`src/rtl/kmap_scanner.sv`:
```
// rtl/kmap_scanner.sv - exhaustive 4-input stimulus/response scanner with truth-table check
//
// Purpose:
//   Drives all 16 input vectors {a,b,c,d} of a combinational block.
//   Vectors are visited in binary-reflected Gray order or in binary order.
//   Each vector is held for SETTLE cycles, and `out` is sampled on the last
//   cycle of the hold. The sampled responses build a 16-bit truth table.
//   The scanner counts minterms and compares the table with a golden value
//   that was latched at start.
//
// Parameters:
//   SETTLE      cycles each vector is held before sampling (1..255)
//   GRAY_ORDER  1 = Gray order (k ^ (k>>1)), 0 = binary order k
//
// Ports:
//   clk            rising-edge clock
//   reset          synchronous, active-high reset
//   start          one-cycle scan request, honoured only in IDLE
//   expected       golden truth table, captured when start is accepted
//   out            response of the combinational block under test
//   a,b,c,d        applied vector, a = bit 3 (MSB), d = bit 0 (LSB)
//   busy           high while scanning
//   done           one-cycle pulse when the scan completes
//   truth_table    captured responses, bit index = {a,b,c,d}
//   minterm_count  number of vectors for which out = 1 (0..16)
//   pass           truth_table == latched expected
//                  valid from done until the next accepted start

module kmap_scanner #(
    parameter int unsigned SETTLE     = 1,
    parameter bit          GRAY_ORDER = 1'b1
) (
    input  logic        clk,
    input  logic        reset,
    input  logic        start,
    input  logic [15:0] expected,
    input  logic        out,
    output logic        a,
    output logic        b,
    output logic        c,
    output logic        d,
    output logic        busy,
    output logic        done,
    output logic [15:0] truth_table,
    output logic [4:0]  minterm_count,
    output logic        pass
);

    typedef enum logic [1:0] {
        S_IDLE = 2'd0,
        S_SCAN = 2'd1,
        S_DONE = 2'd2
    } state_t;

    localparam logic [7:0] HOLD_LAST = 8'(SETTLE - 1);

    state_t      state;
    state_t      state_next;
    logic [3:0]  step;
    logic [7:0]  hold;
    logic [3:0]  vec;
    logic [15:0] exp_q;
    logic [15:0] tbl;
    logic [15:0] tbl_sampled;
    logic [4:0]  cnt;
    logic        pass_q;
    logic        sample;

    // Maps a scan step index to the vector applied at that step.
    function automatic logic [3:0] vec_of(input logic [3:0] k);
        if (GRAY_ORDER)
            return k ^ (k >> 1);
        else
            return k;
    endfunction

    // Sampling happens on the last cycle of the hold window.
    assign sample = (state == S_SCAN) && (hold == HOLD_LAST);

    // The table as it looks once the current response is written.
    // The pass comparison uses this value so that it includes the final bit.
    always_comb begin
        tbl_sampled      = tbl;
        tbl_sampled[vec] = out;
    end

    always_comb begin
        state_next = state;
        case (state)
            S_IDLE:  if (start) state_next = S_SCAN;
            S_SCAN:  if (sample && (step == 4'd15)) state_next = S_DONE;
            S_DONE:  state_next = S_IDLE;
            default: state_next = S_IDLE;
        endcase
    end

    always_ff @(posedge clk) begin
        if (reset) begin
            state  <= S_IDLE;
            step   <= 4'd0;
            hold   <= 8'd0;
            vec    <= 4'd0;
            exp_q  <= 16'd0;
            tbl    <= 16'd0;
            cnt    <= 5'd0;
            pass_q <= 1'b0;
        end else begin
            state <= state_next;
            case (state)
                S_IDLE: begin
                    if (start) begin
                        tbl    <= 16'd0;
                        cnt    <= 5'd0;
                        pass_q <= 1'b0;
                        exp_q  <= expected;
                        step   <= 4'd0;
                        hold   <= 8'd0;
                        vec    <= vec_of(4'd0);
                    end
                end
                S_SCAN: begin
                    if (sample) begin
                        tbl <= tbl_sampled;
                        cnt <= cnt + {4'd0, out};
                        if (step == 4'd15) begin
                            pass_q <= (tbl_sampled == exp_q);
                        end else begin
                            step <= step + 4'd1;
                            vec  <= vec_of(step + 4'd1);
                            hold <= 8'd0;
                        end
                    end else begin
                        hold <= hold + 8'd1;
                    end
                end
                default: ;
            endcase
        end
    end

    assign {a, b, c, d}  = vec;
    assign busy          = (state == S_SCAN);
    assign done          = (state == S_DONE);
    assign truth_table   = tbl;
    assign minterm_count = cnt;
    assign pass          = pass_q;

endmodule

```
`config.mk`:
```
export PLATFORM = asap7
export DESIGN_NAME = kmap_scanner
export DESIGN_NICKNAME = d
export VERILOG_FILES = /design/src/rtl/kmap_scanner.sv
export SDC_FILE = /design/constraint.sdc
export NUM_CORES = 1
export LEC_CHECK = 0
export BUFFER_PORTS_ARGS = -buffer_cell BUFx3_ASAP7_75t_R
export CELL_PAD_IN_SITES_DETAIL_PLACEMENT = 0
export CELL_PAD_IN_SITES_GLOBAL_PLACEMENT = 1
export CORE_MARGIN = 1.5
export CORE_UTILIZATION = 42
export CORNER = TC
export CTS_CLUSTER_DIAMETER = 50
export DETAILED_ROUTE_END_ITERATION = 12
export GPL_TIMING_DRIVEN = 0
export PLACE_DENSITY_LB_ADDON = 0.15
export SYNTH_ARGS = -nofsm -noshare
export SYNTH_HDL_FRONTEND = slang
export SYNTH_SLANG_ARGS = --single-unit
```
`constraint.sdc`:
```
# times in ps, capacitances in fF
create_clock -name clk -period 280 [get_ports clk]
set_input_delay 14 -clock clk [delete_from_list [all_inputs] [get_ports clk]]
set_output_delay 14 -clock clk [all_outputs]
set_load 2 [all_outputs]
```
==> results of run 1 <==
[worst register-to-register path, stage delays in order, from the launching register on]
cell and delay (ps):
DFFHQNx2 84, BUFx6f 31, OR4x2 50, NAND3x1 18, AND5x1 40, AND5x1 42, AO31x2 24
[worst paths after layout]
kind / endpoint / startpoint
setup reg to reg: pass / vec[3]
setup / recovery: pass / vec[3]
hold / removal: truth_table[9] / reset
hold reg to reg: hold[6] / hold[6]
[per-stage QoR]
step | area (um^2) | setup slack, ps | instances | power, mW
finish | 60.7 | -19.5 | 570 | 0.493
CTS | 59.8 | -15.8 | 561 | 0.490
global placement | 54.7 | -26.3 | 501 | 0.366
global route | 60.7 | -22.1 | 570 | 0.508
detailed placement | 54.7 | -25.0 | 501 | 0.366
floorplan | 48.4 | -5.55 | 377 | 0.345
[cells by family (layout without fill, tap and decap cells)]
logic type	count (synthesis)	count (layout)
AND/OR/NAND/NOR	149	149
AO/OA/AOI/OAI	90	90
flip-flops	55	55
buffers and inverters	64	179
XOR/XNOR	19	19
[sequential cells by signal, indices dropped and copies added, names as in the netlist]
name,cells
exp_q,16
state,2
pass,1
step,3
hold,8
minterm_count,5
vec,4
truth_table,16
[layer usage]
metal	wire, um	up-vias
M6	0	0
M1	-	1541
M4	88	32
M7	0	-
M3	538	172
M5	35	0
M2	515	2099
[synth_stat cells, types with 3 or more instances]
library cell / count
OAI21x1: 5
AOI21x1: 11
OR3x1: 19
AND3x1: 12
INVx2: 7
AND5x1: 10
XNOR2x2: 7
BUFx6f: 4
AOI211x1: 4
BUFx2: 14
OR4x1: 10
OR5x1: 5
AND4x1: 12
AOI22x1: 3
INVx1: 30
XOR2x2: 11
OA211x2: 19
OR2x2: 13
NAND2x1: 34
NOR2x1: 11
BUFx3: 4
AND2x2: 16
DFFHQNx1: 55
AO21x1: 25
OA21x2: 17
[cell type report]
class / instances / area [um^2] / area share [%]
Inverter: 38 / 1.84 / 3.02
Multi-Input combinational cell: 258 / 27.7 / 45.6
Sequential cell: 55 / 16.1 / 26.5
Clock inverter: 2 / 0.394 / 0.648
Clock buffer: 6 / 0.583 / 0.960
Timing Repair Buffer: 107 / 8.92 / 14.7
Buffer: 26 / 2.97 / 4.90
Tap cell: 78 / 2.27 / 3.74
[power groups by stage]
stage               clock network, mW  registers (mW)  logic, mW
detailed placement                  0           0.262      0.105
global placement                    0           0.262      0.104
finish                          0.121           0.251      0.120
global route                    0.130           0.252      0.126
floorplan                           0           0.260     0.0846
CTS                             0.123           0.251      0.116
[repair_timing]
| action | CTS | global route |
|---|---|---|
| hold endpoints to repair | 17 | 0 |
| gates cloned | 1 | 1 |
| pin swaps | 7 | 13 |
| setup endpoints to repair | 29 | 16 |
| hold buffers | 33 | 0 |
| setup buffers | 18 | 8 |
| resized for setup | 7 | 2 |
==> flow_summary.toml, run 1 <==
[status]
outcome = "finished, violations left"
violations = "setup timing"

[finish]
fill_cells = 641
final_cell_mix = "74 x BUFx3, 53 x DFFHQNx1, 47 x BUFx2, 33 x NAND2x1, 30 x INVx1"
final_core_util_pct = 53.9
final_common_cell = "BUFx3"
n_antenna_cell = 0
area_growth_pct = 26.2
drive_gt1_share_pct = 50.0
nets = 511

[floorplanning]
num_io_pins = 48
coreArea_um2 = 113
rows = 39
initial_core_util_pct = 42.7
fp.dieW_um = 13.7
dieHeight_um = 13.7
fp.dieArea_um2 = 188

[grt]
grt_overflow = 0
grt_use_m2_pct = 17.9
grt_util_all_layers_pct = 7.43
grt_util_m3_pct = 13.9
grt_first_pass_wirelength_um = 1820
grt_max_degree = 18
grt_pass1_vias = 3589
grt-busiest-layer = "M2"
grt_use_m4_pct = 2.23

[setup_path]
path_depth = 6
ff2ff_path_depth = 6
start_kind = "register"
cpMostUsedCell = "AND5x1"
crit_chain = "BUFx6f, OR4x2, NAND3x1, AND5x1, AND5x1, AO31x2"
cp_slowest_stage_delay_ps = 84
crit_slowest_cell = "DFFHQNx2"
r2r_setup_slack_ps = -20
critical_path.top_delay_family = "simple AND/OR/NAND/NOR gates"
crit_required_ps = 331
crit_arrival_ps = 350
criticalPathCategory = "reg -> reg"
endpoint_kind = "register"
crit_fanout = 8
path_buf_inv = 1

[clock_tree]
cts-root-buf = "BUFx4"
clock_latency_ps = 62
htree_levels = 2
cts_sinks = 55
cts_tree = "built"
cts_buffers = 5
path_clk_slew_ps = 32
cts.path.max_buffers = 2

[yosys]
synth_seq_cells = 55
syn-num-nets = 397
synth_compound_area_share_pct = 21.4
yosysTopAreaCellShare_pct = 33.3
synthTopCellsByArea = "DFFHQNx1 33%, NAND2x1 6.2%, OA211x2 4.6%"
async_flop_share_pct = 0
syn-instance-count = 377
synth_top_flop_cell = "DFFHQNx1"
synth_comb_area_leader = "simple AND/OR/NAND/NOR gates"
synthAdderAreaFrac_pct = 0
synth.avg_cell_area_um2 = 0.128
synth-simple-area-share_pct = 29.6
ys_seq_area_share_pct = 33.3
synth_area_leader_cell = "DFFHQNx1"
syn_area_um2 = 48.1
synth-xor-area-share_pct = 6.36
yosysWarningCount = 1
ys_types = 38

[timing]
post-route-min-period_ps = 300
final_hold_viol_count = 0
fin_setup_tns_ps = -19.5
fin_ws_ps = -19.5
fin_crit_sh_pct = 107
hold_ws_ps = 2.65
rsz0062_at_grt = "true"
worst_pin_slew_ps = 73.2
fmax_ghz = 3.34
skew_ps = 4.18
setup_viol = 1
drv_slew = 0
max_slew_margin_pct = 77.1

[pwr]
pwr-share-comb_pct = 24.3
ir_drop_uv = 3830
seq_power_share_pct = 51.0
switching_power_mw = 0.147
p_leak_nw = 61.0
switching_share_pct = 29.9
powerDensity_nw_per_um2 = 8110
internal_power_mw = 0.345
clkPwrFrac_pct = 24.6

[flow_run]
cap_violations = 0

[drt]
vias_per_cell = 6.74
antenna_left = 0
vias = 3844
drt-total-wl_um = 1180
first_pass_iters = 4
drt-wirelength-per-cell_um = 2.06
drt-initial-drc-count = 89
drc = 0

[placed_design]
io_buffers = 46
finalWeightedCongestion = 0.572
dp_hpwl_um = 841

[hold_path]
min_delay_path_depth = 3
hold_path.class = "in -> reg"
Power figures use the tool's default switching activity.
==> inputs of run 2 (changes only) <==
ABC_AREA = 1   (was default)
RECOVER_POWER = 100   (was default)
==> flow_summary.toml, run 2 <==
[status]
outcome = "completed"

[timing]
final_hold_viol_count = 0
hold_ws_ps = 2.33
worst_pin_slew_ps = 71.7
skew_ps = 4.96
rsz0062_at_grt = "true"
post-route-min-period_ps = 274
setup_viol = 0
max_slew_margin_pct = 77.6
fin_crit_sh_pct = 97.8
fmax_ghz = 3.65
drv_slew = 0

[clock_tree]
cts.path.max_buffers = 2
cts-root-buf = "BUFx4"
cts_tree = "built"
cts_buffers = 5
cts_sinks = 55
path_clk_slew_ps = 33
clock_latency_ps = 63
htree_levels = 2

[drt]
first_pass_iters = 3
drc = 0
vias = 4094
antenna_left = 0
drt-initial-drc-count = 47
vias_per_cell = 6.64
drt-total-wl_um = 1290
drt-wirelength-per-cell_um = 2.09

[setup_path]
ff2ff_path_depth = 11
start_kind = "register"
r2r_start = "vec[1]"
crit_fanout = 7
endpoint_kind = "register"
crit_arrival_ps = 323
criticalPathCategory = "reg -> reg"
r2r_setup_slack_ps = 6
crit_start = "vec[1]"
crit_end = "pass"
r2r-end = "pass"
crit_required_ps = 330

[floorplanning]
rows = 41
initial_core_util_pct = 43.4
coreArea_um2 = 126
dieHeight_um = 14.4
num_io_pins = 48
fp.dieArea_um2 = 208
fp.dieW_um = 14.4

[yosys]
syn-num-nets = 454
synth_comb_area_leader = "simple AND/OR/NAND/NOR gates"
synthAdderAreaFrac_pct = 0
syn-instance-count = 434
synth.most_common_cell = "DFFHQNx1"
syn_area_um2 = 54.7
synth_common_cells = "55 x DFFHQNx1, 47 x INVx1, 46 x OA21x2, 34 x NOR2x1"
synth-xor-area-share_pct = 2.37
ys_seq_area_share_pct = 29.3
synth_compound_area_share_pct = 27.9
synth_top_flop_cell = "DFFHQNx1"
async_flop_share_pct = 0
ys_types = 33
synthTopCellsByArea = "DFFHQNx1 29%, OA21x2 8.6%, AOI21x1 7.0%"
synth.avg_cell_area_um2 = 0.126
synth-simple-area-share_pct = 30.5
yosysTopAreaCellShare_pct = 29.3
synth_seq_cells = 55
yosysWarningCount = 1
synth_area_leader_cell = "DFFHQNx1"

[pwr]
ir_drop_uv = 2670
total_power_mw = 0.527
powerDensity_nw_per_um2 = 8020
p_leak_nw = 61.8

[grt]
grt_util_all_layers_pct = 7.63
grt_first_pass_wirelength_um = 1990
grt_max_degree = 18
grt_pass1_vias = 3837
grt_overflow = 0

[finish]
fill_cells = 719
n_antenna_cell = 0
final_core_util_pct = 52.1
nets = 555
final_common_cell = "BUFx2"
drive_gt1_share_pct = 43.9
area_growth_pct = 20.1
final_cell_mix = "67 x BUFx2, 55 x DFFHQNx1, 46 x OA21x2, 44 x INVx1, 37 x BUFx3"

[placed_design]
dp_hpwl_um = 926
finalWeightedCongestion = 0.551
io_buffers = 45

[flow_run]
cap_violations = 0

[hold_path]
hold_path.class = "in -> reg"
[run 2: logic make-up after synthesis]
| kind of cell | after synthesis |
|---|---|
| and+or+nand+nor | 153 |
| AOI/OAI and AO/OA | 140 |
| buffers and inverters | 78 |
| DFF | 55 |
| xor gates and xnor gates | 8 |
[run 2: worst min-delay path by stage]
stage | slack [ps] | cells after the start | endpoint | from
2_1_floorplan | 25 | 1 | exp_q[0] | expected[0]
3_3_place_gp | 40 | 2 | exp_q[12] | expected[12]
4_1_cts | 0.2 | 4 | exp_q[0] | expected[0]
6_report | 2 | 4 | exp_q[14] | expected[14]
5_1_grt | 0.2 | 4 | exp_q[14] | expected[14]
3_5_place_dp | 40 | 2 | exp_q[15] | expected[15]
[run 2: area by class of cell]
class	instances	area, um^2	share of cell area [%]
Buffer	19	2.20	3.35
Clock buffer	5	0.510	0.776
Clock inverter	2	0.219	0.333
Inverter	58	3.18	4.83
Multi-Input combinational cell	301	33.6	51.1
Sequential cell	55	16.0	24.4
Tap cell	82	2.39	3.64
Timing Repair Buffer	95	7.64	11.6
[run 2: per-layer routing]
layer	track usage (%)	vias to the layer above	wire length, um
M5	2.13	0	35
M3	15.2	173	619
M7	0	-	0
M4	1.92	34	86
M2	17.8	2249	548
M6	0	0	0
M1	-	1638	-
[run 2: worst max-delay path, stage by stage, from the launching register on]
cell and delay, ps:
DFFHQNx1 65, BUFx12f 26, INVx6 9, NOR2x2 25, AO21x1 32, NAND2x2 13
XOR2x1 26, NOR2x1 14, NAND2x1 12, NOR2x1 14, NAND2x1 11, AOI21x1 12
[run 2: per-stage QoR]
stage / setup TNS [ps] / setup WS, ps / area, um^2 / std cells
floorplan: 0 / 9.56 / 54.7 / 434
global placement: -161 / -18.8 / 61.1 / 561
detailed placement: -214 / -23.2 / 61.1 / 561
CTS: 0 / 0.931 / 65.0 / 610
global route: -2.63 / -2.63 / 65.7 / 617
finish: 0 / 6.19 / 65.7 / 617
[run 2: power by group]
group / leakage, nW / internal [mW] / switching, mW
clock network: 0.878 / 0.0378 / 0.0828
logic: 48.7 / 0.0675 / 0.0828
registers: 12.3 / 0.245 / 0.0109
[run 2: timing repair]
action	CTS	global route
endpoints found under the setup margin	19	18
endpoints found under the hold margin	24	1
pin swaps	2	7
gates resized for setup	1	11
setup buffers	7	6
hold buffers	35	1
gates cloned	0	1
